===== config.mk =====
export PLATFORM = ihp-sg13g2
export DESIGN_NAME = div32u16_hdr_seq
export DESIGN_NICKNAME = d
export VERILOG_FILES = /design/src/rtl/div32u16_hdr_seq.sv
export SDC_FILE = /design/constraint.sdc
export NUM_CORES = 1
export LEC_CHECK = 0
export ABC_AREA = 0
export BUFFER_PORTS_ARGS = -buffer_cell sg13g2_buf_4
export CAP_MARGIN = 20
export CORE_MARGIN = 18
export CORE_UTILIZATION = 37
export CTS_BUF_LIST = sg13g2_buf_4 sg13g2_buf_8 sg13g2_buf_16
export CTS_CLUSTER_DIAMETER = 120
export DETAILED_ROUTE_END_ITERATION = 16
export PLACE_DENSITY = 0.69
export SYNTH_ARGS = -nofsm -noshare
export SYNTH_HDL_FRONTEND = slang
export SYNTH_SLANG_ARGS = --single-unit

===== constraint.sdc =====
create_clock -name clk -period 1.8 [get_ports clk]
set_input_delay 0.09 -clock clk [delete_from_list [all_inputs] [get_ports clk]]
set_output_delay 0.09 -clock clk [all_outputs]
set_load 0.02 [all_outputs]

===== src/rtl/div32u16_hdr_seq.sv =====
// rtl/div32u16_hdr_seq.sv - approximate 2W/W restoring divider on truncated operands; optional HDR_DIV_ROUND_EN rounds Q to nearest
module div32u16_hdr_seq #(
    parameter int W     = 16,
    parameter int TRUNC = 10
) (
    input  logic             clk,
    input  logic             rst_n,
    input  logic             in_valid,
    output logic             in_ready,
    input  logic [2*W-1:0]   A,
    input  logic [W-1:0]     B,
    output logic             out_valid,
    input  logic             out_ready,
    output logic [2*W-1:0]   Q,
    output logic [W-1:0]     R,
    output logic             DBZ
);
    localparam int NW = 2*W - TRUNC;
    localparam int DW = W - TRUNC;
    localparam int QW = 2*W;
    localparam int CW = $clog2(NW + 1);

    typedef enum logic [1:0] {IDLE, BUSY, DONE} state_t;

    state_t          state, stateNext;
    logic [NW-1:0]   nrReg;
    logic [DW-1:0]   drReg;
    logic [DW-1:0]   remReg;
    logic [CW-1:0]   iterCnt;

    logic [NW-1:0]   nrIn;
    logic [DW-1:0]   drIn;
    logic [DW:0]     trial;
    logic            qBit;
    logic [DW-1:0]   remNext;
    logic [NW-1:0]   qTrunc;
    logic [QW-1:0]   qFinal;
    logic [W-1:0]    rFinal;
    logic            lastIter;
    logic [3*W-1:0]  unusedOps;

    assign nrIn      = A[2*W-1:TRUNC];
    assign drIn      = B[W-1:TRUNC];
    assign unusedOps = {A, B};
    assign in_ready  = (state == IDLE);
    assign out_valid = (state == DONE);

    // One restoring step: the quotient bit shifts into the vacated LSB of nrReg.
    always_comb begin
        trial    = {remReg, nrReg[NW-1]};
        qBit     = (trial >= {1'b0, drReg});
        remNext  = qBit ? DW'(trial - {1'b0, drReg}) : trial[DW-1:0];
        qTrunc   = {nrReg[NW-2:0], qBit};
        lastIter = (iterCnt == CW'(NW - 1));
        rFinal   = W'(remNext) << TRUNC;
`ifdef HDR_DIV_ROUND_EN
        qFinal   = QW'(qTrunc) + QW'(({remNext, 1'b0} >= {1'b0, drReg}) ? 1'b1 : 1'b0);
`else
        qFinal   = QW'(qTrunc);
`endif
    end

    always_comb begin
        stateNext = state;
        case (state)
            IDLE: if (in_valid) stateNext = (drIn == '0) ? DONE : BUSY;
            BUSY: if (lastIter) stateNext = DONE;
            DONE: if (out_ready) stateNext = IDLE;
            default: stateNext = IDLE;
        endcase
    end

    always_ff @(posedge clk or negedge rst_n) begin
        if (!rst_n) state <= IDLE;
        else        state <= stateNext;
    end

    // Result registers only change when a new result loads, so they hold after a pop.
    always_ff @(posedge clk or negedge rst_n) begin
        if (!rst_n) begin
            nrReg   <= '0;
            drReg   <= '0;
            remReg  <= '0;
            iterCnt <= '0;
            Q       <= '0;
            R       <= '0;
            DBZ     <= 1'b0;
        end else begin
            if (state == IDLE && in_valid) begin
                nrReg   <= nrIn;
                drReg   <= drIn;
                remReg  <= '0;
                iterCnt <= '0;
                if (drIn == '0) begin
                    Q   <= '1;
                    R   <= '0;
                    DBZ <= 1'b1;
                end
            end else if (state == BUSY) begin
                nrReg   <= qTrunc;
                remReg  <= remNext;
                iterCnt <= iterCnt + 1'b1;
                if (lastIter) begin
                    Q   <= qFinal;
                    R   <= rFinal;
                    DBZ <= 1'b0;
                end
            end
        end
    end
endmodule


Yosys cells after proc, flatten, opt, wreduce, memory -nomap -nowiden

Cells that the tools add are included.

Shifts and indexed selects: 0
$mul: 0
Div/mod/pow operators: 0
Bitwise operators: 0
$lt $le $gt $ge: 1
Reduce and logical (&&, ||, !) cells: 7
Muxes and demuxes: 24
Add/subtract/negate cells: 2
Equal/unequal tests: 7

Operators by type and width:

| cell                | number |
|---|---|
| $mux 32             | 4 |
| $mux 16             | 4 |
| $mux 22             | 2 |
| $mux 6              | 3 |
| $mux 5              | 2 |
| $mux 2              | 4 |
| $ge 7x6->1          | 1 |
| $logic_not 6->1     | 1 |
| $ne 2x2->1 const B  | 3 |
| $pmux 2 s3          | 1 |
| $reduce_and 3->1    | 2 |
| $sub 6x6->6         | 1 |
| $add 5x1->5 const B | 1 |
| $eq 5x5->1 const B  | 1 |
| $mux 1              | 4 |
| $reduce_bool 2->1   | 2 |
| $eq 2x1->1 const B  | 1 |
| $eq 2x2->1 const B  | 1 |
| $logic_not 2->1     | 1 |
| $ne 2x1->1 const B  | 1 |
| $logic_and 1x1->1   | 1 |

Memory bits (writable): 0
ROM bits: 0
Memories kept: 0
Bits in registers: 90
Latch bits: 0

Logic depth before layout (Yosys ltp)

Gate-level depths: netlist of the first run.

Depth after elaboration: 5
Gate-level depth with buffers: 8
Depth with buffers taken out: 6

Worst setup path after synthesis of the first run

Ideal clock, no wire load.

Kind: register to register
From: register nrReg[21]
To: register remReg[0]
Clock period less this slack: 1.332 ns
Data arrival time: 1.194 ns
Setup time: 0.138 ns
Cell stages (with the launch flop): 8
Path slack: 0.468 ns
Cell sequence: dfrbpq_1 -> nand2b_2 -> a221oi_1 -> a221oi_1 -> o21ai_1 -> buf_4 -> mux2_2 -> nor4_1

Word-level cells in the longest chain between the ends: 4
Elaborated cells on any way between the ends: 5
Those cells by class: add/sub: 1; order compare: 1; mux: 3

RTL lines:

| what                                             | RTL line | text |
|---|---|---|
| start: declaration                               | 26       | `logic [NW-1:0] nrReg;` |
| start signal: assignment                         | 90       | `nrReg <= nrIn;` |
| start signal: assignment                         | 100      | `nrReg <= qTrunc;` |
| $sub 6x6->6 / $ge 7x6->1 (equally long branches) | 52, 51   |  |
| $mux 6 (*)                                       | 52       | `remNext = qBit ? DW'(trial - {1'b0, drReg}) : trial[DW-1:0];` |
| $mux 6 (*)                                       | 99       | `end else if (state == BUSY) begin` |
| $mux 6 (*)                                       | 89       | `if (state == IDLE && in_valid) begin` |
| end signal: assignment                           | 101      | `remReg <= remNext;` |
| end: declaration                                 | 28       | `logic [DW-1:0] remReg;` |

Every way passes the cells marked *; elsewhere a longest branch is shown, timed or not. The select of a mux whose other input is x is not followed.
A chain may end at the register's enable or synchronous reset.

Worst setup path in the final report of the first run

From: register drReg[0]
To: register remReg[0]

Word-level cells in the longest chain between the ends: 4
Elaborated cells on any way between the ends: 5
Those cells by class: add/sub: 1; order compare: 1; mux: 3

RTL lines:

| what                                             | RTL line | text |
|---|---|---|
| start: declaration                               | 27       | `logic [DW-1:0] drReg;` |
| start signal: assignment                         | 91       | `drReg <= drIn;` |
| $sub 6x6->6 / $ge 7x6->1 (equally long branches) | 52, 51   |  |
| $mux 6 (*)                                       | 52       |  |
| $mux 6 (*)                                       | 99       |  |
| $mux 6 (*)                                       | 89       |  |

Marked as above.

==> results of run 1 <==
worst max-delay path: cells and delay by family (launching register included):
family / cells / cell delay (ns)
mux: 1 / 0.25
flops: 1 / 0.25
compound gates: 2 / 0.54
simple gates: 3 / 0.35
area by class of cell:
cell class / count / area [um2] / share of cell area, %
flip-flops and latches: 70 / 3430 / 37.2
tie cells: 10 / 72.6 / 0.788
repair buffers: 157 / 1950 / 21.2
clock inverters: 10 / 54.4 / 0.591
clock buffers: 17 / 740 / 8.04
multi-input cells: 273 / 2660 / 28.9
inverters: 56 / 305 / 3.31
flip-flops by register name, indices dropped and copies added, names as in the netlist:
name / flops
Q: 23
drReg: 6
remReg: 6
R: 6
nrReg: 22
iterCnt: 5
state: 2
metrics by stage:
step / utilization, % / instances / cell area, um2 / power [uW]
after global placement: 44.3 / 535 / 7910 / 5690
after global routing: 51.6 / 593 / 9210 / 8160
after detailed placement: 44.3 / 535 / 7910 / 5780
after CTS: 51.6 / 593 / 9210 / 7760
after floorplan: - / 453 / 6830 / 4920
final: 51.6 / 593 / 9210 / 7710
power breakdown:
group          switching, uW  internal [uW]  total, uW
registers                318           3000       3320
clock network            539           1380       1920
logic                   1350           1130       2470
per-layer routing:
layer / global-route usage [%] / vias to the layer above / part of all wire, %
Metal4: 0 / 2 / 2.5
Metal5: 0 / - / 0.044
Metal3: 10.1 / 57 / 45
Metal1: - / 1818 / -
Metal2: 17.1 / 1516 / 53
cells in the mapped netlist (6+ instances only):
master	number	area share [%]
dfrbpq_1	70	51
inv_1	56	4.5
o21ai_1	41	5.5
buf_1	39	4.2
nor2_1	38	4.1
nand2_1	37	4.0
a21oi_1	34	4.6
a22oi_1	23	3.7
nand3_1	14	1.9
nor3_1	12	1.6
nor2b_1	10	1.3
a221oi_1	8	1.7
mux2_1	7	1.9
nand2b_1	7	0.94
nand4_1	7	1.1
and2_1	6	0.81
logic make-up after synthesis:
| logic type | after synthesis | share of synthesized area [%] |
|---|---|---|
| other cells | 1 | 0.107 |
| xor+xnor | 5 | 1.07 |
| flops | 70 | 50.7 |
| simple gates | 150 | 19.7 |
| buf+inv | 100 | 9.88 |
| compound gates | 109 | 16.1 |
| mux | 9 | 2.47 |
how the worst max path moves through the flow:
| stage | start | end | slack [ns] | cells past startpoint |
|---|---|---|---|---|
| after floorplan | nrReg[21] | remReg[0] | 0.47 | 7 |
| after global placement | drReg[0] | R[11] | 0.30 | 7 |
| after detailed placement | drReg[0] | R[11] | 0.27 | 7 |
| after CTS | drReg[0] | R[11] | 0.25 | 7 |
| after global routing | drReg[0] | remReg[1] | 0.1 | 6 |
| final | drReg[0] | remReg[0] | 0.27 | 6 |
==> out/metrics.cfg, run 1 <==
[synth]
synth-seq-cells=70
synth_cell_type_count=34
syn_area_mm2=0.00676
synthFlopType=dfrbpq_1
synth_warnings=1
yosysSeqAreaShare_pct=50.7
syn_inst=444
syn_area_per_cell_um2=15.2

[cts]
tritoncts=built
cts-root-buf=buf_4
htree_levels=4
cts_buffers=17
insertion_delay_ns=0.46
path_clk_slew_ns=0.03
cts-resized-gates=0
hold_buffers=31
clkSinkCount=70
postCtsSetupRepairBufs=0
cts_max_path_buffers=2

[hold_path]
hold_start=A[26]
min_path_type=input pin to flop
hold_end=nrReg[16]
holdPathStages=4

[worst_setup_path]
critPathKind=flop to flop
r2r-start=drReg[0]
critPathSlowestCell=o21ai_1
reg2reg_slack_ns=0.27
critPathRequiredTime_ns=2.12
start_kind=flop
r2r_end=remReg[0]
cp_max_fo=7
max_stage_delay_ns=0.30
worstSetupEndpointType=flop
crit_chain=nand2b_2 -> a221oi_1 -> nor3_1 -> o21ai_1 -> mux2_2 -> nor4_1
reg2reg_depth=6
worstPathArrival_ns=1.85

[finish]
final_cell_mix=buf_4, dfrbpq_1, inv_1
syn2layout_area_growth_pct=36.2
drive_gt1_share_pct=17.0
n_fill_cell=1012
final_nets=637
diodes=0
layout_commonest_cell=buf_4

[route]
metal2_length_um=7230
metal3WireLength_um=6140
via_per_inst=5.72
final_antenna_net_count=0
drtPass1Iterations=4
wl_metal4_um=347
vias=3393
drc_errors=0
drt-initial-drc-count=229
wl_per_cell_um=23.1
wl_um=13700

[timing]
rsz0062_at_grt=no
fin_hold_ws_ns=0.168
fin_ws_ns=0.268
fin_skew_ns=0.00625
fmax_ghz=0.653
setup_viol=0
relSlewSlack_pct=85.3
fin_crit_sh_pct=85.1
slew_viol_final=0
period_needed_ns=1.53
tightestPinTransition_ns=0.370
hold_viol_final=0
tns_ns=0
drv_fanout=1

[grt]
grt_pass1_vias=3379
grtUsageTotal_pct=6.61
antenna_found_initial=0
grt_max_degree=17
grt_pass1_wl_um=21600
grt_overflow=0

[floorplanning]
nWellTaps=0
dieArea_mm2=0.0293
ios=103
die_y_um=171
initial_utilization_pct=37.9
rows=35
die_w_um=171
core_mm2=0.0178

[placed_design]
gp_congestion=0.532
io_buffers=72
dp_hpwl_um=10600
place_ws_ns=0.265

[power_and_ir_drop]
max-vdd-ir-drop_mv=6.25
power.leakage_uw=0.608
p_per_area_mw_per_mm2=838

[outcome]
status=finished with violations
violations=fanout limit

[run]
cap_violations=0

Note: power is estimated with default switching activity, not from simulation.
==> run 2: changes to the inputs <==
--- a/config.mk
+++ b/config.mk
@@ -5,7 +5,7 @@
 export SDC_FILE = /design/constraint.sdc
 export NUM_CORES = 1
 export LEC_CHECK = 0
-export ABC_AREA = 0
+export ABC_AREA = 1
 export BUFFER_PORTS_ARGS = -buffer_cell sg13g2_buf_4
 export CAP_MARGIN = 20
 export CORE_MARGIN = 18
@@ -13,7 +13,7 @@
 export CTS_BUF_LIST = sg13g2_buf_4 sg13g2_buf_8 sg13g2_buf_16
 export CTS_CLUSTER_DIAMETER = 120
 export DETAILED_ROUTE_END_ITERATION = 16
-export PLACE_DENSITY = 0.69
+export PLACE_DENSITY = 0.73
 export SYNTH_ARGS = -nofsm -noshare
 export SYNTH_HDL_FRONTEND = slang
 export SYNTH_SLANG_ARGS = --single-unit
==> constraint.sdc (replaced) <==
create_clock -name clk -period 1.3 [get_ports clk]
set_input_delay 0.065 -clock clk [delete_from_list [all_inputs] [get_ports clk]]
set_output_delay 0.065 -clock clk [all_outputs]
set_load 0.02 [all_outputs]
==> out/metrics.cfg, run 2 <==
[worst_setup_path]
critPathRequiredTime_ns=1.64  ; -0.48 ns
crit_chain=inv_1 -> nor2_2 -> o21ai_1 -> nand2_1 -> nand2_2 -> nand2_2 -> nand2_2 -> nand2_2 -> nand2_2 -> nand2_2 -> nand2_2 -> nor2_2 -> nand2_2 -> o21ai_1 -> nand2_1 -> nand2_1
worstPathArrival_ns=1.68  ; -0.17 ns
cpMostUsedCell=nand2_2
cp_max_fo=6  ; -1
critPathSlowestCell=dfrbpq_1
critPathKind=flop to flop
worstSetupEndpointType=flop
max_stage_delay_ns=0.18  ; -0.12 ns
start_kind=flop

[finish]
top_register=Q
layout_commonest_cell=buf_4
n_fill_cell=837  ; -17%
diodes=0  ; unchanged
syn2layout_area_growth_pct=44.9
largest_register_ff_count=23  ; unchanged
drive_gt1_share_pct=24.0  ; +7.0 points
final_cell_mix=buf_4, dfrbpq_1, nand2_1
largest_registers=Q (23), nrReg (22)
instances_no_fill=512  ; -14%
final_nets=556  ; -13%

[synth]
synth_top_area_share_pct=57.2  ; +6.5 points
synthFlopType=dfrbpq_1
yosys.area.top_type=dfrbpq_1
syn_area_per_cell_um2=17.0  ; +12%
yosysSeqAreaShare_pct=57.2  ; +6.5 points
synth_warnings=1  ; unchanged
netlist_top_cells_count=dfrbpq_1, nand2_1, nor2_1
synthMostInstantiatedCell=dfrbpq_1
synth-seq-cells=70  ; unchanged
synth_cell_type_count=22  ; -35%
syn_inst=352  ; -21%
syn_area_mm2=0.00599  ; -11%
synthTopCellsByArea=dfrbpq_1, mux2_1, nand2_1

[route]
final_antenna_net_count=0  ; unchanged
drt-initial-drc-count=109  ; -52%
drc_errors=0  ; unchanged
vias=2729  ; -20%
wl_um=12600  ; -8.4%
drtPass1Iterations=4  ; unchanged
wl_per_cell_um=24.6  ; +6.1%
via_per_inst=5.33  ; -6.8%

[outcome]
status=finished with violations
violations=fanout limit, setup timing

[timing]
rsz0062_at_grt=yes
tightestPinTransition_ns=0.329  ; -0.0408 ns
relSlewSlack_pct=86.9  ; +1.6 points
slew_viol_final=0  ; unchanged
fin_crit_sh_pct=103  ; +18 points
period_needed_ns=1.34  ; -0.192 ns
fin_ws_ns=-0.0399  ; -0.308 ns
fmax_ghz=0.746  ; +14%
fin_skew_ns=0.00408  ; -0.00217 ns
setup_viol=10  ; +10
fin_hold_ws_ns=0.190  ; +0.0219 ns
drv_fanout=1  ; unchanged
hold_viol_final=0  ; unchanged

[cts]
tritoncts=built
cts_buffers=17  ; unchanged
cts-root-buf=buf_4
insertion_delay_ns=0.46  ; about the same
htree_levels=4  ; unchanged
clkSinkCount=70  ; unchanged
path_clk_slew_ns=0.04  ; about the same
cts_max_path_buffers=2  ; unchanged

[placed_design]
gp_congestion=0.526  ; -1.1%
dp.cells=448  ; -16%
io_buffers=72  ; unchanged
dp_hpwl_um=9320  ; -12%
place_ws_ns=-0.100  ; -0.365 ns

[floorplanning]
nWellTaps=0  ; unchanged
rows=33  ; -5.7%
core_mm2=0.0158  ; -11%
die_w_um=163  ; -4.6%
dieArea_mm2=0.0267  ; -9.0%
initial_utilization_pct=37.9  ; about the same
die_y_um=163  ; -4.6%
ios=103  ; unchanged

[hold_path]
min_path_type=input pin to async pin

[grt]
antenna_found_initial=0  ; unchanged
grt_pass1_wl_um=20000  ; -7.4%
grt_pass1_vias=3090  ; -8.6%
grt_max_degree=17  ; unchanged
grt_overflow=0  ; unchanged
grtUsageTotal_pct=6.74  ; +0.13 points

[power_and_ir_drop]
power.leakage_uw=0.526  ; -13%
max-vdd-ir-drop_mv=26.5  ; +320%
finalPower_uw=10500  ; +37%
p_per_area_mw_per_mm2=1210  ; +45%
seqPwrFrac_pct=43.2  ; about the same
clkPwrFrac_pct=25.2  ; +0.4 points
p_sw_uw=2870  ; +30%
netSwitchingFraction_pct=27.2  ; -1.4 points
combPwrFrac_pct=31.6  ; -0.5 points
p_int_uw=7680  ; +39%

[run]
cap_violations=0  ; unchanged

## run 2: power groups by stage
stage / combinational (uW) / clock, uW / sequential (uW)
2_1_floorplan: 1740 / 0 / 4670
4_1_cts: 3310 / 2710 / 4560
5_1_grt: 3690 / 2830 / 4640
3_3_place_gp: 3080 / 0 / 4540
3_5_place_dp: 3190 / 0 / 4570
6_report: 3330 / 2660 / 4560
## run 2: final cells by class
type                            count  area (um2)  area share (%)
Clock buffer                       17         740            8.52
Clock inverter                     10        54.4           0.627
Inverter                           19         111            1.27
Multi-Input combinational cell    228        2220            25.6
Sequential cell                    70        3430            39.5
Tie cell                           10        72.6           0.836
Timing Repair Buffer              158        2060            23.7
## run 2: worst paths after layout
| kind | from | to | slack (ns) | depth (start not counted) |
|---|---|---|---|---|
| min reg2reg | R[11] | R[11] | 0.30 | 2 |
| min in group clk | B[13] | drReg[3] | 0.19 | 4 |
| min | rst_n | nrReg[5] | 0.19 | 2 |
| max | drReg[0] | remReg[4] | -0.04 | 16 |
| max reg2reg | drReg[0] | remReg[4] | -0.04 | 16 |
| max in group asynchronous | rst_n | Q[21] | 0.62 | 4 |
## run 2: routing by layer
metal	routed length, um	vias to the layer above	track usage [%]
Metal1	-	1488	-
Metal2	6760	1209	16.4
Metal3	5610	32	11.0
Metal5	0	-	0
Metal4	206	0	0.154
## run 2: cells by family (layout without fill, tap and decap cells)
kind of cell	after synthesis	count (layout)	synth area share, %
AO/OA/AOI/OAI	61	61	9.35
XOR/XNOR	9	9	2.18
buffers and inverters	53	204	5.99
flip-flops	70	70	57.2
multiplexers	22	22	6.66
other	1	10	0.121
AND/OR/NAND/NOR	136	136	18.5
## run 2: what timing repair did
| action | in CTS | in global routing |
|---|---|---|
| pin swaps | 5 | 4 |
| setup buffers | 3 | 2 |
| hold buffers | 32 | 0 |
| gates resized for setup | 3 | 8 |
| endpoints found under the setup margin | 13 | 35 |
| hold endpoints to repair | 48 | 0 |
## run 2: critical path: cells and delay by family (launching register included)
family,cells,cell delay (ns)
compound gates,2,0.17
buf+inv,1,0.04
flops,1,0.18
simple gates,13,0.86
## run 2: through the flow
stage / utilization [%] / area, um2 / setup TNS (ns)
detailed placement: 46.2 / 7300 / -0.697
floorplan: - / 6060 / 0
finish: 54.9 / 8680 / -0.201
global route: 54.9 / 8680 / -1.78
global placement: 46.1 / 7290 / -0.0861
CTS: 54.7 / 8650 / -0.0906
==> run 3: changes to the inputs <==
--- a/config.mk
+++ b/config.mk
@@ -5,15 +5,15 @@
 export SDC_FILE = /design/constraint.sdc
 export NUM_CORES = 1
 export LEC_CHECK = 0
-export ABC_AREA = 1
 export BUFFER_PORTS_ARGS = -buffer_cell sg13g2_buf_4
 export CAP_MARGIN = 20
 export CORE_MARGIN = 18
 export CORE_UTILIZATION = 37
 export CTS_BUF_LIST = sg13g2_buf_4 sg13g2_buf_8 sg13g2_buf_16
 export CTS_CLUSTER_DIAMETER = 120
+export CTS_CLUSTER_SIZE = 4
 export DETAILED_ROUTE_END_ITERATION = 16
-export PLACE_DENSITY = 0.73
+export PLACE_DENSITY = 0.72
 export SYNTH_ARGS = -nofsm -noshare
 export SYNTH_HDL_FRONTEND = slang
 export SYNTH_SLANG_ARGS = --single-unit
==> out/metrics.cfg, run 3 (synthesized netlist as in run 1, its figures left out) <==
[floorplanning]
dieArea_mm2=0.0293  ; +9.9%
nWellTaps=0  ; unchanged
die_y_um=171  ; +4.8%
die_w_um=171  ; +4.8%
core_mm2=0.0178  ; +13%
ios=103  ; unchanged
initial_utilization_pct=37.9  ; about the same
rows=35  ; +6.1%

[power_and_ir_drop]
power.leakage_uw=0.601  ; +14%
seqPwrFrac_pct=41.5  ; -1.7 points
p_sw_uw=3200  ; +12%
max-vdd-ir-drop_mv=21.6  ; -18%
combPwrFrac_pct=34.1  ; +2.5 points
netSwitchingFraction_pct=29.0  ; +1.8 points
p_per_area_mw_per_mm2=1160  ; -4.2%
p_int_uw=7840  ; +2.1%
clkPwrFrac_pct=24.5  ; -0.7 points
finalPower_uw=11000  ; +4.7%

[finish]
syn2layout_area_growth_pct=40.4
final_cell_mix=buf_4, inv_1, dfrbpq_1
diodes=0  ; unchanged
drive_gt1_share_pct=22.0  ; -2.1 points
largest_register_ff_count=23  ; unchanged
top_register=Q
final_core_util_pct=53.2  ; -1.7 points
largest_registers=Q (23), nrReg (22)
final_nets=658  ; +18%
layout_commonest_cell=buf_4

[timing]
fmax_ghz=0.778  ; +4.3%
tightestPinTransition_ns=0.334  ; +0.00485 ns
period_needed_ns=1.29  ; -0.0549 ns
fin_ws_ns=0.0150  ; +0.0549 ns
rsz0062_at_grt=yes
fin_skew_ns=0.0106  ; +0.00649 ns
setup_viol=0  ; -10
slew_viol_final=0  ; unchanged
fin_hold_ws_ns=0.142  ; -0.0486 ns
relSlewSlack_pct=86.7  ; -0.19 points
hold_viol_final=0  ; unchanged
drv_fanout=1  ; unchanged
fin_crit_sh_pct=98.8  ; -4.2 points

[route]
drc_errors=0  ; unchanged
wl_per_cell_um=23.3  ; -5.0%
wl_um=14400  ; +15%
via_per_inst=5.68  ; +6.5%
drtPass1Iterations=4  ; unchanged
vias=3515  ; +29%
drt-initial-drc-count=164  ; +50%
final_antenna_net_count=0  ; unchanged

[grt]
grt_max_degree=17  ; unchanged
grt_overflow=0  ; unchanged
grt_pass1_wl_um=22500  ; +12%
grt_pass1_vias=3620  ; +17%
grtUsageTotal_pct=6.78  ; +0.043 points
antenna_found_initial=0  ; unchanged

[worst_setup_path]
r2r_end=remReg[0]
start_kind=flop
cp_num_buf_inv=1  ; unchanged
r2r-start=nrReg[21]
max_stage_delay_ns=0.22  ; +0.04 ns
path_delay_family=simple AND/OR/NAND/NOR gates
worstSetupEndpointType=flop
cp_max_fo=6  ; unchanged
reg2reg_depth=7  ; -9
path_depth=7  ; -9
crit_path_end=remReg[0]
critPathKind=flop to flop
worstPathArrival_ns=1.60  ; -0.08 ns
critPathLaunch=nrReg[21]
critPathRequiredTime_ns=1.61  ; -0.03 ns
critPathSlowestCell=a221oi_1
reg2reg_slack_ns=0.01  ; +0.05 ns
crit_chain=nand2b_2 -> a221oi_1 -> nor3_1 -> o21ai_1 -> buf_2 -> mux2_2 -> nor4_2

[cts]
insertion_delay_ns=0.46  ; about the same
tritoncts=built
cts_max_path_buffers=2  ; unchanged
path_clk_slew_ns=0.04  ; about the same
htree_levels=4  ; unchanged
cts_buffers=17  ; unchanged
cts-root-buf=buf_4
clkSinkCount=70  ; unchanged

[placed_design]
place_ws_ns=-0.0904  ; +0.00962 ns
gp_congestion=0.509  ; -3.3%
io_buffers=72  ; unchanged
dp_hpwl_um=10900  ; +17%

[hold_path]
min_path_type=input pin to flop

[run]
cap_violations=0  ; unchanged

[outcome]
status=finished with violations
violations=fanout limit

[run 3: how the worst min path moves through the flow]
stage	start	to	slack (ns)	cells after the start
after floorplan	rst_n	Q[0]	0.16	0
after global placement	A[27]	nrReg[17]	0.23	3
after detailed placement	A[14]	nrReg[4]	0.23	3
after CTS	A[21]	nrReg[11]	0.13	4
after global routing	A[12]	nrReg[2]	0.11	4
final	A[13]	nrReg[3]	0.14	4
[run 3: layer usage]
layer   track usage [%]  vias to the layer above  wire length (um)
Metal1                -                     1864                 -
Metal2             17.4                     1579              7730
Metal4            0.171                        0               418
Metal5                0                        -                 0
Metal3             10.4                       72              6300
[run 3: worst min-delay path, delay by kind of cell]
kind | cells | cell delay, ns
buf+inv | 2 | 0.44
compound gates | 1 | 0.04
simple gates | 1 | 0.03
[run 3: area by class of cell]
type / instances / area, um2
Tie cell: 10 / 72.6
Inverter: 56 / 308
Sequential cell: 70 / 3440
Fill cell: 983 / 8350
Clock inverter: 15 / 81.6
Timing Repair Buffer: 178 / 2160
Multi-Input combinational cell: 273 / 2690
Clock buffer: 17 / 740
[run 3: stage by stage]
stage,instances,area (um2),TNS (ns)
after floorplan,453,6840,-0.0251
after CTS,619,9440,0
after global routing,619,9490,-0.289
after global placement,554,8090,-0.0299
final,619,9490,0
after detailed placement,554,8090,-0.393
[run 3: power by group through the flow]
stage / logic [uW] / clock network, uW / registers [uW]
floorplan: 2130 / 0 / 4700
global placement: 3440 / 0 / 4560
detailed placement: 3550 / 0 / 4590
CTS: 3680 / 2740 / 4570
global route: 4150 / 2840 / 4660
finish: 3760 / 2700 / 4580
[run 3: repair_timing]
action	CTS	global route
resized for setup	1	21
hold endpoints to repair	45	0
setup buffers	2	1
hold buffers	31	0
setup endpoints to repair	12	32
pin swaps	3	10
